--- config.mk ---
export PLATFORM = asap7
export DESIGN_NAME = pwr_fault_log
export DESIGN_NICKNAME = d
export VERILOG_FILES = /design/src/rtl/pwr_seq_pkg.sv /design/src/rtl/fault_log_fifo.sv /design/src/rtl/pwr_fault_log.sv
export SDC_FILE = /design/constraint.sdc
export NUM_CORES = 1
export LEC_CHECK = 0
export ABC_AREA = 1
export CORE_MARGIN = 3
export CORE_UTILIZATION = 50
export CORNER = WC
export DETAILED_ROUTE_END_ITERATION = 7
export DONT_BUFFER_PORTS = 1
export GPL_TIMING_DRIVEN = 0
export PLACE_DENSITY = 0.68
export SYNTH_ARGS = -nofsm -noshare
export SYNTH_HDL_FRONTEND = slang
export SYNTH_SLANG_ARGS = --single-unit
--- constraint.sdc ---
# times in ps, capacitances in fF
create_clock -name iClk -period 1615 [get_ports iClk]
set_input_delay 161.5 -clock iClk [delete_from_list [all_inputs] [get_ports iClk]]
set_output_delay 161.5 -clock iClk [all_outputs]
set_load 0.5 [all_outputs]
--- src/rtl/pwr_seq_pkg.sv ---
// pwr_seq_pkg: fault codes, sequencer state codes and fault-log entry layout
package pwr_seq_pkg;
   localparam int FLT_AUX_SEQ     = 0;
   localparam int FLT_FAN_SEQ     = 1;
   localparam int FLT_N1N2_SEQ    = 2;
   localparam int FLT_PERST_SEQ   = 3;
   localparam int FLT_AUX_RUN     = 4;
   localparam int FLT_FAN_RUN     = 5;
   localparam int FLT_N1N2_RUN    = 6;
   localparam int FLT_LARGE_LEAK  = 7;
   localparam int FLT_SMALL_LEAK  = 8;
   typedef enum logic [3:0] {
      ST_S0    = 4'h0,
      ST_HOST  = 4'h1,
      ST_DCOFF = 4'h2,
      ST_DEV   = 4'h3,
      ST_FAN   = 4'h5,
      ST_STBY  = 4'h7,
      ST_IDLE  = 4'h9,
      ST_LEAK  = 4'hE,
      ST_FAULT = 4'hF
   } seqState_t;
   typedef struct packed {
      logic [3:0]  code;
      logic [3:0]  state;
      logic [15:0] ts;
   } logEntry_t;
endpackage

--- src/rtl/fault_log_fifo.sv ---
// fault_log_fifo: synchronous log-entry FIFO with registered pop data and drop flag
module fault_log_fifo
   import pwr_seq_pkg::*;
#(
   parameter int DEPTH = 8
)(
   input  logic                     iClk,
   input  logic                     iRst_n,
   input  logic                     iClear,
   input  logic                     iPush,
   input  logEntry_t                iPushData,
   input  logic                     iPop,
   output logic                     oPopValid,
   output logEntry_t                oPopData,
   output logic                     oFull,
   output logic                     oEmpty,
   output logic                     oDrop,
   output logic [$clog2(DEPTH):0]   oCount
);
   localparam int AW = $clog2(DEPTH);
   logEntry_t mem [DEPTH];
   logic [AW-1:0] wrPtr, rdPtr;
   logic doPush, doPop;
   assign oEmpty = oCount == '0;
   assign oFull  = oCount == (AW+1)'(DEPTH);
   assign doPop  = iPop & ~oEmpty & ~iClear;
   // a pop in the same cycle frees the slot a full FIFO needs for the push
   assign doPush = iPush & ~iClear & (~oFull | doPop);
   assign oDrop  = iPush & ~iClear & oFull & ~doPop;
   always_ff @(posedge iClk or negedge iRst_n)
      if (!iRst_n) begin
         wrPtr     <= '0;
         rdPtr     <= '0;
         oCount    <= '0;
         oPopValid <= 1'b0;
         oPopData  <= '0;
      end else if (iClear) begin
         wrPtr     <= '0;
         rdPtr     <= '0;
         oCount    <= '0;
         oPopValid <= 1'b0;
      end else begin
         wrPtr     <= wrPtr + AW'(doPush);
         rdPtr     <= rdPtr + AW'(doPop);
         oCount    <= oCount + (AW+1)'(doPush) - (AW+1)'(doPop);
         oPopValid <= doPop;
         if (doPop) oPopData <= mem[rdPtr];
      end
   always_ff @(posedge iClk)
      if (doPush) mem[wrPtr] <= iPushData;
endmodule

--- src/rtl/pwr_fault_log.sv ---
// pwr_fault_log: latches sequencer fault edges and logs timestamped events for the BMC
module pwr_fault_log
   import pwr_seq_pkg::*;
#(
   parameter int                 NUM_FLT    = 9,
   parameter int                 FIFO_DEPTH = 8,
   parameter int                 TS_W       = 16,
   parameter logic [NUM_FLT-1:0] SHDN_MASK  = NUM_FLT'((1 << FLT_LARGE_LEAK) | (1 << FLT_SMALL_LEAK))
)(
   input  logic               iClk,
   input  logic               iRst_n,
   input  logic               iClk_1ms,
   input  logic [NUM_FLT-1:0] iFLT_N,
   input  logic [3:0]         iFSM_State,
   input  logic               iClear,
   input  logic               iRd_Req,
   output logic               oRd_Valid,
   output logic [23:0]        oRd_Data,
   output logic [3:0]         oLog_Count,
   output logic               oOverflow,
   output logic [NUM_FLT-1:0] oFlt_Sticky,
   output logic               oFirst_Valid,
   output logic [3:0]         oFirst_Code,
   output logic               oFault_Any_N,
   output logic               oShutdown_Req
);
   function automatic logic [3:0] lowIdx(input logic [NUM_FLT-1:0] v);
      lowIdx = '0;
      for (int i = NUM_FLT-1; i >= 0; i--) if (v[i]) lowIdx = 4'(i);
   endfunction
   logic [2:0] msSync;
   logic [TS_W-1:0] tsCnt;
   logic [NUM_FLT-1:0] fltPrev, pending, edges, grant;
   logic [$clog2(FIFO_DEPTH):0] cnt;
   logic msTick, drop, full, empty;
   logEntry_t pushEntry, rdEntry;
   assign msTick     = msSync[1] & ~msSync[2];
   assign edges      = fltPrev & ~iFLT_N;
   assign grant      = pending & (~pending + NUM_FLT'(1));
   assign pushEntry  = '{code: lowIdx(pending), state: iFSM_State, ts: 16'(tsCnt)};
   assign oRd_Data   = rdEntry;
   assign oLog_Count = 4'(cnt);
   fault_log_fifo #(.DEPTH(FIFO_DEPTH)) uFifo (
      .iClk(iClk), .iRst_n(iRst_n), .iClear(iClear),
      .iPush(|pending), .iPushData(pushEntry), .iPop(iRd_Req),
      .oPopValid(oRd_Valid), .oPopData(rdEntry),
      .oFull(full), .oEmpty(empty), .oDrop(drop), .oCount(cnt)
   );
   always_ff @(posedge iClk or negedge iRst_n)
      if (!iRst_n) begin
         msSync        <= '0;
         tsCnt         <= '0;
         fltPrev       <= '1;
         pending       <= '0;
         oFlt_Sticky   <= '0;
         oFirst_Valid  <= 1'b0;
         oFirst_Code   <= '0;
         oOverflow     <= 1'b0;
         oFault_Any_N  <= 1'b1;
         oShutdown_Req <= 1'b0;
      end else begin
         msSync        <= {msSync[1:0], iClk_1ms};
         tsCnt         <= tsCnt + TS_W'(msTick);
         fltPrev       <= iFLT_N;
         oFault_Any_N  <= ~|oFlt_Sticky;
         oShutdown_Req <= |(oFlt_Sticky & SHDN_MASK);
         if (iClear) begin
            pending      <= '0;
            oFlt_Sticky  <= '0;
            oFirst_Valid <= 1'b0;
            oFirst_Code  <= '0;
            oOverflow    <= 1'b0;
         end else begin
            pending     <= (pending & ~grant) | edges;
            oFlt_Sticky <= oFlt_Sticky | edges;
            oOverflow   <= oOverflow | drop;
            if (!oFirst_Valid && |edges) begin
               oFirst_Valid <= 1'b1;
               oFirst_Code  <= lowIdx(edges);
            end
         end
      end
endmodule

Word level (Yosys, flattened, before mapping)
Memory sizes are Yosys's and may differ from the RTL's. A register that Yosys moved wholly into a read port is not among the register bits.
Index checks and enable logic that the tools add are counted.
Storage, ports and cells
  flip-flop bits (word level): 65
  memories: 1
  RAM bits: 192
  word-level logic and storage cells: 86
Memories
  uFifo.mem: words 8, bits a word 24, read ports 1, clocked after Yosys merged registers in 1, write ports 1, RTL line fault_log_fifo.sv:21  | logEntry_t mem [DEPTH];
Cells by class
  reduce and logical (&&, ||, !) cells: 11
  equal/unequal tests: 1
  $add $sub $neg: 6
  bitwise operators: 22
  multiplexer cells: 31
Operator list (count)
  2-to-1 mux 4 bit: 21
  bitwise AND 9 bit: 3
  NOT 9 bit: 3
  OR reduction 9 bit: 3
  2-to-1 mux 9 bit: 2
  bitwise OR 9 bit: 2
  adder 16 x 1 -> 16 bit: 1
  adder 9 x 1 -> 9 bit (second input constant): 1
  bitwise AND 1 bit: 7
  adder 3 x 1 -> 3 bit: 2
  2-to-1 mux 1 bit: 6
  2-to-1 mux 3 bit: 2
  NOT 1 bit: 5
  adder 4 x 1 -> 4 bit: 1
  == test 4 bit (second input constant): 1
  zero test 4 bit: 1
  subtractor 4 x 1 -> 4 bit: 1
  zero test 1 bit: 3
  bitwise OR 1 bit: 2
  AND reduction 2 bit: 1
  nonzero test 2 bit: 1
  OR reduction 2 bit: 1
  logical AND 1 bit: 1

Longest topological paths before layout
Gate-level depths: netlist (run 1).
  word-level depth: 13
  gate-level depth with buffers: 11

Modules after synthesis
A second synthesis (run 1) with hierarchy kept.
Second synthesis, totals
  cells, all modules: 1357
  area, all modules: 190.779 µm²
Modules (own cells, without submodules)
  fault_log_fifo: cells an instance 1105, seq. area each 69.255 µm², times used 1, area each 152.405 µm²
  pwr_fault_log: cells an instance 252, seq. area each 20.470 µm², times used 1, area each 38.375 µm²

Worst setup path after synthesis (run 1)
No wires, ideal clock.
  path type: input-to-reg
  from: input port iRd_Req
  to: register uFifo.oCount[1]
  path slack: 1028.0 ps
  data required time: 1577.0 ps
  buffers on the path: 2
  cell stages on the path: 9
  arrival: 549.0 ps
  path through: INVx1 > NOR2x1 > OAI21x1 > BUFx2 > INVx1 > BUFx2 > NAND2x1 > FAx1 > NOR2x1
Between the ends
  cells in the longest elaborated chain, start to end: 7
Ends and longest elaborated chain
  from (decl): RTL line pwr_fault_log.sv:16  | input logic iRd_Req,
  bitwise AND 1 bit (*) (2 in series): RTL line fault_log_fifo.sv:26  | assign doPop = iPop & ~oEmpty & ~iClear;
  bitwise OR 1 bit: RTL line fault_log_fifo.sv:28  | assign doPush = iPush & ~iClear & (~oFull | doPop);
  bitwise AND 1 bit: RTL line fault_log_fifo.sv:28
  adder 4 x 1 -> 4 bit: RTL line fault_log_fifo.sv:45  | oCount <= oCount + (AW+1)'(doPush) - (AW+1)'(doPop);
  subtractor 4 x 1 -> 4 bit (*): RTL line fault_log_fifo.sv:45
  2-to-1 mux 4 bit (*): RTL line fault_log_fifo.sv:37  | end else if (iClear) begin
  to (signal assigned): RTL line fault_log_fifo.sv:45
  to (decl): RTL line fault_log_fifo.sv:18  | output logic [$clog2(DEPTH):0] oCount
Mark *: on every way between the ends. The rest lies on a longest branch, timed or not.
A chain may end at the register's enable or synchronous reset.

Worst setup path in the final report (run 1)
  from: register uFifo.oCount[1]
  to: register uFifo.oCount[1]
Between the ends
  cells in the longest elaborated chain, start to end: 9
Ends and longest elaborated chain
  zero test 4 bit: RTL line fault_log_fifo.sv:24  | assign oEmpty = oCount == '0;
  NOT 1 bit: RTL line fault_log_fifo.sv:26
  bitwise AND 1 bit (2 in series): RTL line fault_log_fifo.sv:26
  bitwise OR 1 bit: RTL line fault_log_fifo.sv:28
  bitwise AND 1 bit: RTL line fault_log_fifo.sv:28
  adder 4 x 1 -> 4 bit: RTL line fault_log_fifo.sv:45
  subtractor 4 x 1 -> 4 bit (*): RTL line fault_log_fifo.sv:45
  2-to-1 mux 4 bit (*): RTL line fault_log_fifo.sv:37
Marked as above.

==> flow_summary.ini, run 1 <==
[timing]
fmax_ghz = 1.55
tightest_slew_ps = 235
setup_viol = 0
slew_viol_final = 0
slew_headroom = 0.264
post-route-min-period_ps = 644
skew_ps = 9.73
rsz0062_at_grt = no
fin_crit_sh = 0.399
finalSetupTns_ps = 0
hold_viol = 0

[clock_network]
numCtsBuffers = 37
postCtsSetupBuffers = 0
clk_pin_slew_worst_paths_ps = 22
cts_tree = built
clock_sinks = 281
clk_latency_ps = 142
clockBufferDepth = 3
htreeDepth = 2
cts-root-buf = BUFx4
postCtsHoldBufs = 14

[yosys]
syn_area_per_cell_sq_um = 0.139
ys_seq_elements = 281
yosysWarnings = 1
yosysTopAreaCellShare = 0.261
synth_top_area_cell = DFFHQNx1
synth_cell_types = 31
syn_inst = 1543
synth_area_leaders = DFFHQNx1 (26%), AO21x1 (17%), DFFASRHQNx1 (16%), NAND3x1 (15%), NAND2x1 (8.8%)
synth_area_sq_um = 215
synth.yosys.seq_area_share = 0.418

[layout]
multiInputGateArea_sq_um = 109
antenna_cells = 0
drive_gt1_frac = 0.170
synthToLayoutAreaGrowth_pct = 8.27
fillers = 2183
fin_nets = 1703
final_util = 0.555
regArea_sq_um = 89.7

[detailed_routing]
drt-vias-per-instance = 7.79
dr.pass1.iters = 5
drt_iter0_markers = 257
drt-wirelength-per-cell_um = 2.78
wirelength_mm = 5.17
drc = 0
dr_total_vias = 14500
ant_nets = 0

[floorplanning]
die_h_um = 26.7
ios = 64
die_area_sq_um = 714
num_rows = 75
start_util = 0.512
die_w_um = 26.7
core_sq_um = 419

[critical_path]
worst_ep_arrival_time_ps = 756
crit_fanout = 10
crit_type = register to register
worst_setup_path_end_kind = register
worstPathRequired_ps = 1728
start_kind = register

[grt]
grt_max_degree = 31
grt_pass1_vias = 12900
grt_pass1_wl_mm = 7.58
grt-ovfl-total = 0
track_usage = 0.0854

[power_and_ir_drop]
p_leak_nw = 2460
p_per_area_mw_per_mm2 = 2470
p_total_w = 0.000574
peakVddDrop_mv = 0.923

[place]
gp_congestion = 0.581
place_hpwl_mm = 3.72
io_buffers = 0

[run_status]
status = completed

[hold_path]
hold_class = input port to register

[flow_run]
max_cap_violations = 0
-- state kept, by name (all words and copies together) (netlist names) --
register         count
pending              9
oFirst_Valid         1
oFlt_Sticky          9
uFifo.oCount         4
oShutdown_Req        1
oFault_Any_N         1
msSync               3
uFifo.oPopValid      1
uFifo.rdPtr          3
tsCnt               16
fltPrev              9
uFifo.wrPtr          3
uFifo.mem          192
uFifo.oPopData      24
oFirst_Code          4
oOverflow            1
-- cell usage after synthesis --
library cell,n
AO21x1,423
NAND2x1,216
NAND3x1,196
DFFHQNx1,192
BUFx2,101
DFFASRHQNx1,89
INVx1,89
NOR2x1,42
AND2x2,32
AND3x1,32
OAI22x1,26
OA21x2,21
BUFx6f,18
XOR2x2,14
AOI21x1,11
BUFx4f,7
BUFx3,5
OAI21x1,5
INVx2,4
NAND2x2,3
NOR2x2,3
AND4x1,2
NOR3x1,2
OA211x2,2
OR3x1,2
AND3x2,1
AO31x2,1
BUFx12f,1
FAx1,1
OR4x1,1
TIEHIx1,1
-- placed cells by master, fill, tap and decap left out, types with 19 or more instances in the layout --
master	netlist	routed
AND2x2	32	32
AND3x1	32	32
AO21x1	423	423
BUFx2	101	132
BUFx6f	18	19
BUFx8	0	32
DFFASRHQNx1	89	89
DFFHQNx1	192	192
INVx1	89	89
NAND2x1	216	216
NAND3x1	196	196
NOR2x1	42	42
OA21x2	21	21
OAI22x1	26	26
TIEHIx1	1	89
-- cell type report --
type                            instances  share of cell area
Inverter                               93              0.0178
Clock buffer                           63              0.0362
Timing Repair Buffer                   14             0.00471
Tie cell                               89              0.0168
Buffer                                132              0.0495
Tap cell                              150              0.0188
Multi-Input combinational cell       1036               0.470
Sequential cell                       281               0.386
-- critical path: stages (launching register included) --
cell and delay, ps:
DFFASRHQNx1 127, NAND2x1 54, OAI21x1 25, BUFx2 54, INVx1 93, BUFx2 99, NAND2x1 36, FAx1 95
NOR2x1 22
-- per-stage QoR --
step	setup slack [ps]	hold WS [ps]	area (sq um)	std cells
floorplan	1028	67.2	218	1631
global placement	957	69.0	223	1781
detailed placement	953	69.7	223	1781
CTS	971	13.1	232	1858
global route	944	6.56	232	1858
finish	971	20.9	232	1858
-- logic make-up after synthesis --
family	synth area share
xor+xnor	0.0105
fa+ha+maj	0.000952
other cells	0.000204
buf+inv	0.0729
compound gates	0.211
flops	0.418
simple gates	0.286
-- worst paths after layout --
path	from	cells after the start	end	slack (ps)
max	uFifo.oCount[1]	8	uFifo.oCount[1]	971
min reg2reg	msSync[0]	1	msSync[1]	70
max reg2reg	uFifo.oCount[1]	8	uFifo.oCount[1]	971
max in group asynchronous	iRst_n	1	fltPrev[4]	1497
min	iClk_1ms	1	msSync[0]	21
min in group asynchronous	iRst_n	1	msSync[1]	23
-- power by group --
part / total [W] / internal [W] / switching, W
combinational: 0.000198 / 0.0000879 / 0.000109
clock: 0.000130 / 0.0000729 / 0.0000573
sequential: 0.000246 / 0.000221 / 0.0000241
total: 0.000574 / 0.000382 / 0.000190
-- metal layers --
| layer | GRT usage | vias up | routed length [um] |
|---|---|---|---|
| M7 | 0 | - | 0 |
| M6 | 0 | 0 | 0 |
| M5 | 0.0191 | 2 | 160 |
| M4 | 0.0139 | 127 | 480 |
| M3 | 0.181 | 799 | 2620 |
| M2 | 0.198 | 8168 | 1910 |
| M1 | - | 5373 | - |
(Power assumes the default switching activity.)
==> run 2: changes to the inputs <==
--- a/config.mk
+++ b/config.mk
@@ -12,7 +12,7 @@
 export DETAILED_ROUTE_END_ITERATION = 7
 export DONT_BUFFER_PORTS = 1
 export GPL_TIMING_DRIVEN = 0
-export PLACE_DENSITY = 0.68
+export PLACE_DENSITY = 0.7
 export SYNTH_ARGS = -nofsm -noshare
 export SYNTH_HDL_FRONTEND = slang
 export SYNTH_SLANG_ARGS = --single-unit
==> constraint.sdc (replaced) <==
# times in ps, capacitances in fF
create_clock -name iClk -period 530 [get_ports iClk]
set_input_delay 53 -clock iClk [delete_from_list [all_inputs] [get_ports iClk]]
set_output_delay 53 -clock iClk [all_outputs]
set_load 0.5 [all_outputs]
==> run 2 against run 1 <==
  * Maximum frequency grew 22%
  * Critical path depth grew 2
  * Setup slack lost 970 ps
  * Global-route usage shrank 0.12 points
  * Combinational power grew to 3.1 times the previous value
  * Power grew to 3.1 times the previous value
  * Sequential power grew to 3.0 times the previous value
  * Via count grew 1.4%
  * Die area is the same
  * Clock power grew to 3.2 times the previous value
  * Sequential cell count is the same
  * Routed wire length shrank 1.5%
  * Critical endpoint is now uFifo.mem[0][7]
==> flow_summary.ini, run 2 (synthesis results as in run 1) <==
[detailed_routing]
drt-vias-per-instance = 7.59
wirelength_mm = 5.09
dr_total_vias = 14700
drc = 0
drt_iter0_markers = 323
dr.pass1.iters = 4
ant_nets = 0
drt-wirelength-per-cell_um = 2.63

[floorplanning]
die_area_sq_um = 714
start_util = 0.512
core_sq_um = 419
ios = 64
die_h_um = 26.7
die_w_um = 26.7
num_rows = 75

[critical_path]
path_cells = NAND2x1 > NOR2x2 > NAND2x2 > AOI21x1 > INVx2 > AND3x2 > BUFx3 > BUFx3 > NAND3x1 > NAND2x1
crit_fanout = 10
start_kind = register
path_delay_family = simple AND/OR/NAND/NOR gates
slowest_delay_ps = 109
path_buf_inv = 3
crit_type = register to register
worst_setup_path_end_kind = register
cp_slowest_cell = DFFASRHQNx1
worstPathRequired_ps = 646
worst_ep_arrival_time_ps = 642

[grt]
grt-ovfl-total = 0
grt_max_degree = 80
track_usage = 0.0842
grt_pass1_wl_mm = 7.57
grt_pass1_vias = 13200

[power_and_ir_drop]
p_leak_nw = 2560
p_seq_frac = 0.421
internal_power_w = 0.00118
p_sw_frac = 0.331
peakVddDrop_mv = 3.54
pwr-share-clk = 0.234
combPwrFrac = 0.345
power_switching_w = 0.000586
p_per_area_mw_per_mm2 = 7430

[clock_network]
htreeDepth = 2
numCtsBuffers = 37
cts_tree = built
clk_latency_ps = 147
cts-root-buf = BUFx4
clockBufferDepth = 3
clk_pin_slew_worst_paths_ps = 22
clock_sinks = 281

[layout]
layout_commonest_cell = AO21x1
final_cells = 1934
final_cell_mix = AO21x1 (423), NAND2x1 (216), BUFx2 (199), NAND3x1 (196), DFFHQNx1 (192)
synthToLayoutAreaGrowth_pct = 11.2
fin_nets = 1775
top_regs = uFifo.mem x192, uFifo.oPopData x24, tsCnt x16
antenna_cells = 0
regMostFlops = uFifo.mem
drive_gt1_frac = 0.204
regArea_sq_um = 89.7
fillers = 2124
multiInputGateArea_sq_um = 109
largest_register_ffs = 192

[place]
gp_congestion = 0.583
place_hpwl_mm = 3.67
placed_cells = 1781
io_buffers = 0

[timing]
setup_viol = 0
hold_viol = 0
fin_crit_sh = 0.992
whs_ps = 11.1
slew_headroom = 0.193
tightest_slew_ps = 258
rsz0062_at_grt = yes
post-route-min-period_ps = 526
slew_viol_final = 0
fmax_ghz = 1.90
skew_ps = 13.1

[flow_run]
max_cap_violations = 0

[run_status]
status = completed

[hold_path]
hold_class = input port to register
## run 2: what timing repair did
| item | in CTS | in global routing |
|---|---|---|
| gates cloned | 0 | 0 |
| setup buffers | 6 | 9 |
| hold endpoints to repair | 163 | 9 |
| endpoints found under the setup margin | 51 | 143 |
| pin swaps | 1 | 2 |
| hold buffers | 69 | 3 |
## run 2: tightest hold or removal path: stages
cell and delay (ps):
BUFx2 23, BUFx2 51, NAND3x1 36, NAND2x1 14
## run 2: through the flow
stage | setup slack [ps] | TNS, ps | instance area, sq um | utilization | total power, W
after CTS | 2.92 | 0 | 237 | 0.567 | 0.00177
after detailed placement | -48.9 | -91.5 | 223 | 0.532 | 0.00135
final | 4.21 | 0 | 238 | 0.569 | 0.00177
after global placement | -43.1 | -71.7 | 223 | 0.532 | 0.00134
after global routing | -11.4 | -176 | 238 | 0.569 | 0.00183
after floorplan | 18.3 | 0 | 218 | - | 0.00126
## run 2: final timing paths
check,startpoint,end,slack (ps),cells past startpoint
setup reg to reg,pending[5],uFifo.mem[0][7],4,10
hold reg to reg,msSync[0],msSync[1],69,1
min in group asynchronous,iRst_n,uFifo.oPopData[14],13,5
max in group asynchronous,iRst_n,pending[7],426,5
hold / removal,iFSM_State[0],uFifo.mem[1][16],11,4
setup / recovery,pending[5],uFifo.mem[0][7],4,10
## run 2: final cells by class
cell class | instances | share of cell area
multi-input combinational | 1036 | 0.458
sequential | 281 | 0.376
buffer | 131 | 0.0488
clock buffer | 62 | 0.0364
timing repair buffer | 87 | 0.0275
tap | 150 | 0.0183
inverter | 93 | 0.0175
tie | 89 | 0.0163
clock inverter | 5 | 0.00128
## run 2: power by group through the flow
stage	combinational [W]	clock [W]	sequential [W]
finish	0.000612	0.000415	0.000746
global route	0.000639	0.000436	0.000753
floorplan	0.000515	0	0.000750
detailed placement	0.000590	0	0.000762
CTS	0.000607	0.000416	0.000745
global placement	0.000585	0	0.000760
## run 2: metal layers
| metal | GRT usage | vias up | wire length [um] |
|---|---|---|---|
| M6 | 0 | 0 | 4 |
| M4 | 0.0194 | 125 | 534 |
| M3 | 0.177 | 846 | 2560 |
| M5 | 0.0161 | 4 | 144 |
| M1 | - | 5521 | - |
| M2 | 0.194 | 8178 | 1850 |
| M7 | 0 | - | 0 |
==> run 3: changes to the inputs <==
--- a/config.mk
+++ b/config.mk
@@ -6,6 +6,7 @@
 export NUM_CORES = 1
 export LEC_CHECK = 0
 export ABC_AREA = 1
+export CORE_ASPECT_RATIO = 1.1
 export CORE_MARGIN = 3
 export CORE_UTILIZATION = 50
 export CORNER = WC
==> run 3 against run 2 <==
  * Routed wire length grew 4.4%
  * Sequential share of layout area grew 0.64 points
  * Critical path depth grew 1
  * Clock skew shrank 1.2 ps
  * Non-clock buffer count shrank 26
  * Maximum frequency grew 1.7%
  * Sequential cell count is the same
  * Setup slack gained 9.0 ps
  * Final cell count shrank 2.9%
  * Sequential power is essentially flat
  * Global-route usage grew 0.22 points
  * Critical endpoint is now uFifo.mem[5][22]
==> flow_summary.ini, run 3 (synthesis results as in run 1) <==
[detailed_routing]
drt-vias-per-instance = 7.74
dr.pass1.iters = 6
drt_iter0_markers = 342
wl_m2_mm = 1.84
wl_m4_um = 509
drt-wirelength-per-cell_um = 2.83
ant_nets = 0
wirelength_mm = 5.32
drc = 0
wl_m3_mm = 2.78
dr_total_vias = 14500

[critical_path]
path_cells = NAND2x2 > NOR2x2 > NAND2x2 > AOI21x1 > INVx2 > NAND2x2 > NOR2x2 > BUFx6f > BUFx6f > NAND3x1 > NAND2x1
reg2regPathDepth = 11
crit_type = register to register
worst_setup_path_end_kind = register
cp.depth = 11
crit_fanout = 10
cpMostUsedCell = NAND2x2
path_delay_family = simple AND/OR/NAND/NOR gates
path_buf_inv = 3
worst_ep_arrival_time_ps = 612
cp_slowest_cell = DFFASRHQNx1
slowest_delay_ps = 109
worstPathRequired_ps = 625
start_kind = register

[place]
gp_congestion = 0.584
placed_cells = 1789
place_hpwl_mm = 3.81
pre_cts_slack_ps = -55.3
io_buffers = 0

[floorplanning]
start_util = 0.510
die_w_um = 25.7
num_rows = 79
die_h_um = 27.7
die_area_sq_um = 714
ios = 64
core_sq_um = 420

[clock_network]
clk_latency_ps = 123
numCtsBuffers = 17
cts-root-buf = BUFx8
clk_pin_slew_worst_paths_ps = 24
clock_sinks = 281
htreeDepth = 1
clockBufferDepth = 3
cts_tree = built

[grt]
grt_pass1_vias = 13200
grt_pass1_wl_mm = 7.78
grt_max_degree = 53
grt-ovfl-total = 0
track_usage = 0.0864

[layout]
synthToLayoutAreaGrowth_pct = 9.31
layout_commonest_cell = AO21x1
final_cells = 1878
antenna_cells = 0
drive_gt1_frac = 0.178
top_regs = uFifo.mem x192, uFifo.oPopData x24, tsCnt x16
final_cell_mix = AO21x1 (423), NAND2x1 (216), NAND3x1 (195), DFFHQNx1 (192), BUFx2 (160)
fin_nets = 1729
largest_register_ffs = 192
final_util = 0.558
regMostFlops = uFifo.mem

[power_and_ir_drop]
p_total_w = 0.00173
peakVddDrop_mv = 3.31
p_per_area_mw_per_mm2 = 7360
p_leak_nw = 2500

[timing]
setup_viol = 0
slew_headroom = 0.307
skew_ps = 11.9
post-route-min-period_ps = 517
slew_viol_final = 0
tightest_slew_ps = 222
whs_ps = 4.06
rsz0062_at_grt = yes
fin_crit_sh = 0.975
worst_slack_ps = 13.2
fmax_ghz = 1.94
hold_viol = 0

[hold_path]
hold_class = input port to register
min_path_cells = 3

[run_status]
status = completed

[flow_run]
max_cap_violations = 0
[run 3: cell count changes in the layout (fill, tap and decap cells not counted), moves of 2 or more]
| cell | change |
|---|---|
| BUFx8 | -31 |
| BUFx10 | +2 |
| INVx2 | +3 |
| BUFx4 | -5 |
| BUFx16f | +14 |
| INVx1 | -4 |
| BUFx2 | -39 |
| BUFx4f | -2 |
[run 3: final cells by class]
class	count	area, sq um
Timing Repair Buffer	61	4.67
Multi-Input combinational cell	1036	109
Clock inverter	3	0.190
Inverter	93	4.18
Buffer	131	11.5
Clock buffer	26	6.36
Fill cell	2103	186
Tie cell	89	3.89
Sequential cell	281	89.7
Tap cell	158	4.61
[run 3: timing repair]
item	4_1_cts	5_1_grt
endpoints found under the hold margin	125	0
hold buffers	48	0
setup buffers	5	8
pin swaps	0	3
setup endpoints to repair	14	177
[run 3: path summary, 6_finish.rpt]
path                          startpoint               end  slack (ps)
setup / recovery              pending[0]  uFifo.mem[5][22]          13
hold / removal             iFSM_State[0]  uFifo.mem[5][16]           4
setup reg to reg              pending[0]  uFifo.mem[5][22]          13
hold reg to reg                msSync[0]         msSync[1]          68
max in group asynchronous         iRst_n        pending[7]         386
min in group asynchronous         iRst_n   uFifo.oCount[1]          10
[run 3: worst reg2reg max path: stages (launching register included)]
cell	delay, ps
DFFASRHQNx1	109
NAND2x2	39
NOR2x2	30
NAND2x2	29
AOI21x1	31
INVx2	30
NAND2x2	26
NOR2x2	40
BUFx6f	53
BUFx6f	48
NAND3x1	28
NAND2x1	28
[run 3: through the flow]
stage | instance area, sq um | setup TNS, ps
final | 234 | 0
after global placement | 223 | -83.6
after floorplan | 218 | 0
after CTS | 234 | 0
after detailed placement | 223 | -96.9
after global routing | 234 | -6.67
[run 3: metal layers]
metal / GRT usage / up-vias / part of all wire
M7: 0 / - / 0
M6: 0 / 0 / 0.00056
M5: 0.0191 / 2 / 0.033
M4: 0.0168 / 145 / 0.096
M3: 0.194 / 854 / 0.52
M2: 0.185 / 8121 / 0.35
M1: - / 5409 / -
[run 3: report_power, final]
part	leakage, nW	switching, W	internal (W)
Combinational	1580	0.000339	0.000274
Clock	136	0.000172	0.000194
Sequential	787	0.0000718	0.000672
Total	2500	0.000583	0.00114
